[src/rtl/queue_drain_ctrl.sv]
// queue_drain_ctrl: pops words from the byte queue and hands them to a downstream
// valid/ready consumer. It also drives the deserializer ready line with watermark
// hysteresis and raises a sticky flag when the queue is seen full.
module queue_drain_ctrl #(
  parameter int unsigned DATA_W  = 8,
  parameter int unsigned LEN_W   = 4,
  parameter int unsigned DEPTH   = 8,
  parameter int unsigned HIGH_WM = 7,
  parameter int unsigned LOW_WM  = 2
) (
  input  logic              clock,
  input  logic              reset,
  input  logic [LEN_W-1:0]  q_len_in,
  input  logic [DATA_W-1:0] q_data_in,
  output logic              q_dequeue_out,
  output logic              des_ready_out,
  input  logic              drain_en_in,
  output logic              out_valid,
  input  logic              out_ready,
  output logic [DATA_W-1:0] out_data,
  output logic [7:0]        drained_cnt_out,
  output logic              full_err_out
);

  localparam int unsigned CNT_W = 8;

  typedef enum logic [1:0] {
    IDLE    = 2'd0,
    POP     = 2'd1,
    SETTLE  = 2'd2,
    PRESENT = 2'd3
  } state_e;

  state_e              state_q, state_d;
  logic                deq_q, deq_d;
  logic                valid_q, valid_d;
  logic                des_ready_q, des_ready_d;
  logic                full_err_q, full_err_d;
  logic [DATA_W-1:0]   data_q, data_d;
  logic [CNT_W-1:0]    cnt_q, cnt_d;

  // State register
  always_ff @(posedge clock) begin
    if (reset) begin
      state_q <= IDLE;
    end else begin
      state_q <= state_d;
    end
  end

  // Next-state logic and next values of every registered output
  always_comb begin
    state_d     = state_q;
    data_d      = data_q;
    cnt_d       = cnt_q;
    des_ready_d = des_ready_q;
    full_err_d  = full_err_q;

    case (state_q)
      IDLE: begin
        if (drain_en_in && (q_len_in != '0)) begin
          state_d = POP;
        end
      end
      POP: begin
        // Head word is still valid here; the queue pops at the end of this cycle.
        data_d  = q_data_in;
        state_d = SETTLE;
      end
      SETTLE: begin
        state_d = PRESENT;
      end
      PRESENT: begin
        if (out_ready) begin
          cnt_d   = cnt_q + CNT_W'(1);
          state_d = IDLE;
        end
      end
      default: begin
        state_d = IDLE;
      end
    endcase

    // Strobe and valid are registered decodes of the upcoming state.
    deq_d   = (state_d == POP);
    valid_d = (state_d == PRESENT);

    // Hysteresis between the two watermarks; in between, hold.
    if (q_len_in >= LEN_W'(HIGH_WM)) begin
      des_ready_d = 1'b0;
    end else if (q_len_in <= LEN_W'(LOW_WM)) begin
      des_ready_d = 1'b1;
    end

    if (q_len_in == LEN_W'(DEPTH)) begin
      full_err_d = 1'b1;
    end
  end

  // Output registers
  always_ff @(posedge clock) begin
    if (reset) begin
      deq_q       <= 1'b0;
      valid_q     <= 1'b0;
      des_ready_q <= 1'b0;
      full_err_q  <= 1'b0;
      data_q      <= '0;
      cnt_q       <= '0;
    end else begin
      deq_q       <= deq_d;
      valid_q     <= valid_d;
      des_ready_q <= des_ready_d;
      full_err_q  <= full_err_d;
      data_q      <= data_d;
      cnt_q       <= cnt_d;
    end
  end

  assign q_dequeue_out   = deq_q;
  assign out_valid       = valid_q;
  assign des_ready_out   = des_ready_q;
  assign full_err_out    = full_err_q;
  assign out_data        = data_q;
  assign drained_cnt_out = cnt_q;

endmodule

[config.mk]
export PLATFORM = ihp-sg13g2
export DESIGN_NAME = queue_drain_ctrl
export DESIGN_NICKNAME = d
export VERILOG_FILES = /design/src/rtl/queue_drain_ctrl.sv
export SDC_FILE = /design/constraint.sdc
export NUM_CORES = 1
export LEC_CHECK = 0
export BUFFER_PORTS_ARGS = -buffer_cell sg13g2_buf_1
export CORE_UTILIZATION = 35
export CTS_CLUSTER_SIZE = 8
export DETAILED_ROUTE_END_ITERATION = 7
export GPL_ROUTABILITY_DRIVEN = 0
export PLACE_DENSITY_LB_ADDON = 0.2
export SYNTH_ARGS = -nofsm -noshare
export SYNTH_HDL_FRONTEND = slang
export SYNTH_SLANG_ARGS = --single-unit
[constraint.sdc]
create_clock -name clock -period 1.3 [get_ports clock]
set_input_delay 0 -clock clock [delete_from_list [all_inputs] [get_ports clock]]
set_output_delay 0 -clock clock [all_outputs]
set_load 0.01 [all_outputs]
==> results of run 1 <==
[where the power goes]
part	internal (mW)	switching (mW)	total, mW
registers	0.959	0.0161	0.975
logic	0.0520	0.0611	0.113
clock network	0.146	0.148	0.294
total	1.16	0.225	1.38
[final cells by class]
type                       count  area, sq um
timing repair buffer          48          439
inverter                       3         16.3
tie                           22          160
multi-input combinational     73          679
clock inverter                 2         10.9
sequential                    22         1080
fill                         296         2410
clock buffer                   5         72.6
[timing repair]
action                                 in CTS  in global routing
endpoints found under the hold margin      10                  0
hold buffers                               10                  0
setup buffers                               0                  0
[cells by family (layout without fill, tap and decap cells)]
family | count (synthesis) | after routing
AOI/OAI and AO/OA | 18 | 18
buffers and inverters | 7 | 58
DFF | 22 | 22
other | 1 | 22
xor gates and xnor gates | 2 | 2
muxes | 3 | 3
and+or+nand+nor | 50 | 50
[state kept, by name, summed over array words and instances, names as in the netlist]
name	count
state_q	2
full_err_out	1
out_data	8
out_valid	1
q_dequeue_out	1
drained_cnt_out	8
des_ready_out	1
[through the flow]
stage	setup slack (ns)	cell area [sq um]	hold slack, ns	power, mW	utilization, %
floorplan	0.427	1980	0.0587	1.05	-
detailed placement	0.314	2210	0.168	1.08	45.4
finish	0.299	2450	0.0128	1.38	50.4
global route	0.230	2450	0.0234	1.45	50.4
CTS	0.306	2450	0.0179	1.40	50.4
global placement	0.337	2210	0.157	1.08	45.4
[worst paths after layout]
kind / start / endpoint / slack [ns] / depth (start not counted)
setup reg to reg: state_q[1]$_SDFF_PP0_ / drained_cnt_out[4]$_SDFFE_PP0P_ / 0.30 / 3
hold reg to reg: full_err_out$_SDFFE_PP0P_ / full_err_out$_SDFFE_PP0P_ / 0.29 / 2
setup / recovery: state_q[1]$_SDFF_PP0_ / drained_cnt_out[4]$_SDFFE_PP0P_ / 0.30 / 3
hold / removal: reset / full_err_out$_SDFFE_PP0P_ / 0.01 / 2
[metal layers]
layer   part of all wire (%)  global-route usage, %  vias up
Metal5                     0                      0        -
Metal4                   1.6                      0        0
Metal3                    41                   7.11        8
Metal2                    57                   11.9      361
Metal1                     -                      -      490
[layout by cell type (no fill, tap or decap)]
| cell | netlist | final |
|---|---|---|
| buf_1 | 3 | 38 |
| dfrbpq_1 | 22 | 22 |
| tiehi | 1 | 22 |
| nand2_1 | 18 | 18 |
| a21oi_1 | 15 | 15 |
| dlygate4sd3_1 | 0 | 10 |
| nor2_1 | 7 | 7 |
| nor3_1 | 6 | 6 |
| inv_1 | 3 | 5 |
| buf_4 | 0 | 5 |
| nand2b_1 | 3 | 3 |
| nand3_1 | 3 | 3 |
| nor2b_1 | 3 | 3 |
| nand4_1 | 3 | 3 |
| mux2_1 | 3 | 3 |
| o21ai_1 | 3 | 3 |
| or3_1 | 3 | 3 |
| nor4_1 | 2 | 2 |
| xor2_1 | 2 | 2 |
| nor2b_2 | 1 | 1 |
| or2_1 | 1 | 1 |
[worst reg2reg max path: stages (launching register included)]
cell and delay [ns]:
dfrbpq_1 0.26, nand3_1 0.27, nor3_1 0.17, mux2_1 0.19
==> run_results.csv, run 1 <==
group,metric,value,unit
drt,drt-total-wl,3.41,mm
synthesis,yosysTopAreaCellShare,59.0,%
clock_network,cts-buffers-inserted,5,
clock_network,cts.reportedPaths.clkPinSlew,0.05,ns
die,std_cell_rows,18,
sta,timing.final.crit_share,77.0,%
synthesis,muxShareOfSynthArea,2.98,%
die,core_area,0.00487,sq mm
drt,drt-metal2-wl,1.94,mm
synthesis,synth_area_leaders,"dfrbpq_1 (59%), a21oi_1 (7.5%), nand2_1 (7.2%)",
synthesis,yosysWarnings,1,
worst_setup_path,slowest_delay,0.27,ns
synthesis,synthTopCellsByCount,"dfrbpq_1 (22), nand2_1 (18), a21oi_1 (15)",
outcome,run_status,"finished clean",
worst_setup_path,cp.arrival,1.08,ns
synthesis,syn_inst,103,
place,port_buffers,35,
worst_setup_path,start_kind,"flip-flop",
clock_network,htreeDepth,2,
die,die_h,107,um
synthesis,synth_xor_area_share,1.59,%
clock_network,cts_resized,0,
drt,wl_metal4,53,um
worst_setup_path,critPathRequiredTime,1.38,ns
global_route,grt_pass1_vias,917,
synthesis,post_synth.cell_area_avg,17.7,sq um
finish,drive_gt1_share,3.43,%
sta,drv_slew,0,
sta,grt_setup_unrepaired,"false",
worst_setup_path,critical-path-slowest-cell,"nand3_1",
clock_network,clock-root-buffer,"buf_4",
sta,fin_crit,1.00,ns
die,ios,36,
finish,fin_nets,191,
synthesis,synth-seq-area-share,59.0,%
sta,hold_viol,0,
die,chipWidth,107,um
sta,finalSetupTns,0,ns
worst_setup_path,critPathCaptureType,"flip-flop",
worst_setup_path,worstPathCellList,"nand3_1 -> nor3_1 -> mux2_1",
global_route,grt_use_total,4.60,%
die,tap_cells,0,
synthesis,mappedNetlistArea,0.00183,sq mm
finish,stdcell_count,175,
drt,wl_per_cell,19.5,um
global_route,grt_max_degree,9,
clock_network,insertion_delay,0.19,ns
synthesis,synth_most_common_cell,"dfrbpq_1",
die,initial_core_util,37.5,%
power_and_ir_drop,ir_worst_vdd,3310,uV
synthesis,synthSimpleGateAreaFrac,23.7,%
sta,fin_skew,0.00385,ns
sta,slew_headroom,90.0,%
worst_setup_path,path_buf_inv,0,
clock_network,clock_path_buffers,2,
place,dpl.cell_count,158,
place,hpwl,2.70,mm
drt,vias_per_cell,4.91,
worst_setup_path,critical_path.top_delay_family,"simple AND/OR/NAND/NOR gates",
finish,n_antenna_cell,0,
worst_setup_path,critical_path_class,"flip-flop to flip-flop",
drt,drt_iter0_drc,28,
drt,antenna_left,0,
power_and_ir_drop,cellPowerDensity,563,mW/mm^2
drt,drc,0,
global_route,grt_pass1_wl,5.62,mm
clock_network,cts_tree,"built",
synthesis,synth_comb_area_leader,"simple AND/OR/NAND/NOR gates",
drt,vias,859,
sta,setup_viol_count_final,0,
clock_network,clock-sinks,22,
sta,tightest_slew,0.250,ns
sta,fmax,0.999,GHz
power_and_ir_drop,cellLeakagePower,159,nW
worst_hold_path,hp-class,"input port to flip-flop",
drt,firstDrtPassIters,4,
synthesis,synth.largest_area_cell,"dfrbpq_1",
synthesis,synth-seq-cells,22,
worst_setup_path,crit_fanout,8,
sta,fanout_violations,0,
synthesis,synth-compound-area-share,8.95,%
finish,synthToLayoutAreaGrowth,34.5,%
run,drv_cap,0,
die,die_area,0.0115,sq mm
global_route,antenna_found_initial,0,
global_route,grt_overflow,0,
synthesis,ys.flop_type,"dfrbpq_1",
drt,wl_metal3,1.41,mm
synthesis,yosysUniqueCellTypes,20,
Power figures use the tool's default switching activity.
==> run 2: changes to the inputs <==
ABC_AREA = 1   (was default)
clock period = 0.8 ns   (was 1.3 ns; I/O delays follow)
==> run_results.csv, run 2 <==
group,metric,value,unit
outcome,run_status,"finished, violations left",
outcome,violations,"negative setup slack",
drt,vias_per_cell,4.76,
place,dpl_cell_area,0.00231,sq mm
drt,wl_metal3,1.53,mm
finish,fin_nets,220,
die,tap_cells,0,
worst_setup_path,critical-path-slowest-cell,"dfrbpq_2",
drt,drt-total-wl,3.78,mm
synthesis,synth-seq-area-share,60.8,%
worst_setup_path,critical_path.top_delay_family,"simple AND/OR/NAND/NOR gates",
die,initial_core_util,36.9,%
synthesis,post_synth.cell_area_avg,16.6,sq um
worst_setup_path,crit_path_frequent_cell,"nand3_1",
synthesis,synth-seq-cells,22,
sta,grt_setup_unrepaired,"true",
die,ios,36,
drt,drt_iter0_drc,49,
finish,postLayoutCoreUtil,55.5,%
place,dpl.cell_count,178,
finish,final_common_cell,"buf_1",
global_route,grt_max_degree,9,
worst_setup_path,critPathCaptureType,"flip-flop",
power_and_ir_drop,cellPowerDensity,871,mW/mm^2
synthesis,syn_inst,107,
drt,wl_per_cell,18.5,um
sta,slew_headroom,92.0,%
die,die_area,0.0113,sq mm
synthesis,yosysUniqueCellTypes,20,
clock_network,insertion_delay,0.19,ns
worst_setup_path,cp.depth,6,
global_route,grt_overflow,0,
sta,fin_skew,0.00242,ns
finish,drive_gt1_share,14.6,%
worst_hold_path,hold_depth,4,
clock_network,htreeDepth,2,
power_and_ir_drop,total_power,2.32,mW
synthesis,yosysWarnings,1,
clock_network,cts.reportedPaths.clkPinSlew,0.05,ns
clock_network,cts_tree,"built",
sta,fanout_violations,0,
sta,timing.final.crit_share,109,%
place,port_buffers,35,
die,die_h,106,um
drt,drt-metal2-wl,2.18,mm
synthesis,ys.flop_type,"dfrbpq_1",
worst_setup_path,crit_fanout,3,
finish,synthToLayoutAreaGrowth,50.4,%
sta,fin_crit,0.872,ns
drt,drc,0,
finish,fill_cells,277,
worst_setup_path,cp.arrival,0.96,ns
die,std_cell_rows,18,
power_and_ir_drop,ir_worst_vdd,5770,uV
sta,fmax,1.15,GHz
global_route,antenna_found_initial,0,
synthesis,mappedNetlistArea,0.00177,sq mm
drt,firstDrtPassIters,4,
place,dp_worst_setup_slack,-0.0440,ns
global_route,grt_pass1_wl,6.03,mm
clock_network,cts-buffers-inserted,5,
finish,stdcell_count,205,
power_and_ir_drop,cellLeakagePower,146,nW
sta,setup_ws,-0.0717,ns
place,hpwl,2.79,mm
sta,hold_viol,0,
worst_setup_path,critical_path_class,"flip-flop to flip-flop",
global_route,grt_pass1_vias,1020,
global_route,grt_use_total,5.11,%
finish,n_antenna_cell,0,
worst_setup_path,start_kind,"flip-flop",
sta,tightest_slew,0.201,ns
synthesis,synth.largest_area_cell,"dfrbpq_1",
clock_network,clock_path_buffers,2,
worst_setup_path,critPathRequiredTime,0.88,ns
drt,wl_metal4,76,um
sta,setup_viol_count_final,8,
drt,vias,975,
finish,layout_common_cells,"buf_1 (53), tiehi (22), dfrbpq_1 (21)",
synthesis,synthTopCellsByCount,"dfrbpq_1 (22), inv_1 (18), nor2_1 (12)",
synthesis,yosysTopAreaCellShare,60.8,%
synthesis,synth_most_common_cell,"dfrbpq_1",
clock_network,clock-sinks,22,
die,core_area,0.00480,sq mm
synthesis,synth_area_leaders,"dfrbpq_1 (61%), a21oi_1 (5.6%), inv_1 (5.5%)",
worst_hold_path,hp-class,"input port to flip-flop",
worst_setup_path,slowest_delay,0.19,ns
sta,drv_slew,0,
clock_network,clock-root-buffer,"buf_4",
run,drv_cap,0,
worst_setup_path,rr_worst_depth,6,
die,chipWidth,106,um
worst_setup_path,worstPathCellList,"nand3_1 -> nor2_2 -> nand2_2 -> nor2b_2 -> nand3_1 -> nor2b_1",
worst_setup_path,path_buf_inv,0,
drt,antenna_left,0,
finish,finish.instance_area,0.00267,sq mm
## run 2: changes by cell type after synthesis, moves of 4 or more
cell,change
nand2_1,-13
nor2_1,+5
a21oi_1,-4
o21ai_1,+7
inv_1,+15
## run 2: worst paths after layout
kind,from,end,slack (ns)
min reg2reg,full_err_out$_SDFFE_PP0P_,full_err_out$_SDFFE_PP0P_,0.30
max reg2reg,state_q[1]$_SDFF_PP0_,drained_cnt_out[7]$_SDFFE_PP0P_,-0.07
min,q_len_in[1],des_ready_out$_SDFFE_PP0P_,0.04
max,state_q[1]$_SDFF_PP0_,drained_cnt_out[7]$_SDFFE_PP0P_,-0.07
## run 2: cells by family after synthesis
logic type	share of synthesized area, %
AO/OA/AOI/OAI	11.5
other	0.409
AND/OR/NAND/NOR	20.1
flip-flops	60.8
buffers and inverters	7.27
## run 2: routing by layer
layer	share of wire, %	track usage, %
Metal2	58	13.6
Metal3	40	7.55
Metal4	2.0	0
Metal5	0	0
## run 2: cell type report
cell class,count,area (sq um),share of cell area (%)
sequential,22,1080,40.5
timing repair buffer,72,646,24.2
multi-input combinational,62,581,21.8
tie,22,160,5.99
inverter,19,109,4.08
clock buffer,6,79.8,3.00
clock inverter,2,10.9,0.408
## run 2: through the flow
step	TNS [ns]	hold slack, ns
global placement	-0.0770	0.159
finish	-0.304	0.0380
global route	-1.15	0.0512
detailed placement	-0.175	0.165
CTS	-0.289	0.0286
floorplan	-0.0443	0.0604
## run 2: what timing repair did
item                                   4_1_cts  5_1_grt
pin swaps                                    2        5
setup buffers                                4        6
endpoints found under the hold margin       10        0
resized for setup                            0       12
hold buffers                                10        0
setup endpoints to repair                    6       16
## run 2: worst min-delay path, stage by stage
cell,delay [ns]
buf_1,0.06
nand2_1,0.05
a21oi_1,0.05
nor4_1,0.04
## run 2: power by group
| group | internal [mW] | switching, mW |
|---|---|---|
| Combinational | 0.112 | 0.118 |
| Sequential | 1.57 | 0.0186 |
| Clock | 0.252 | 0.254 |
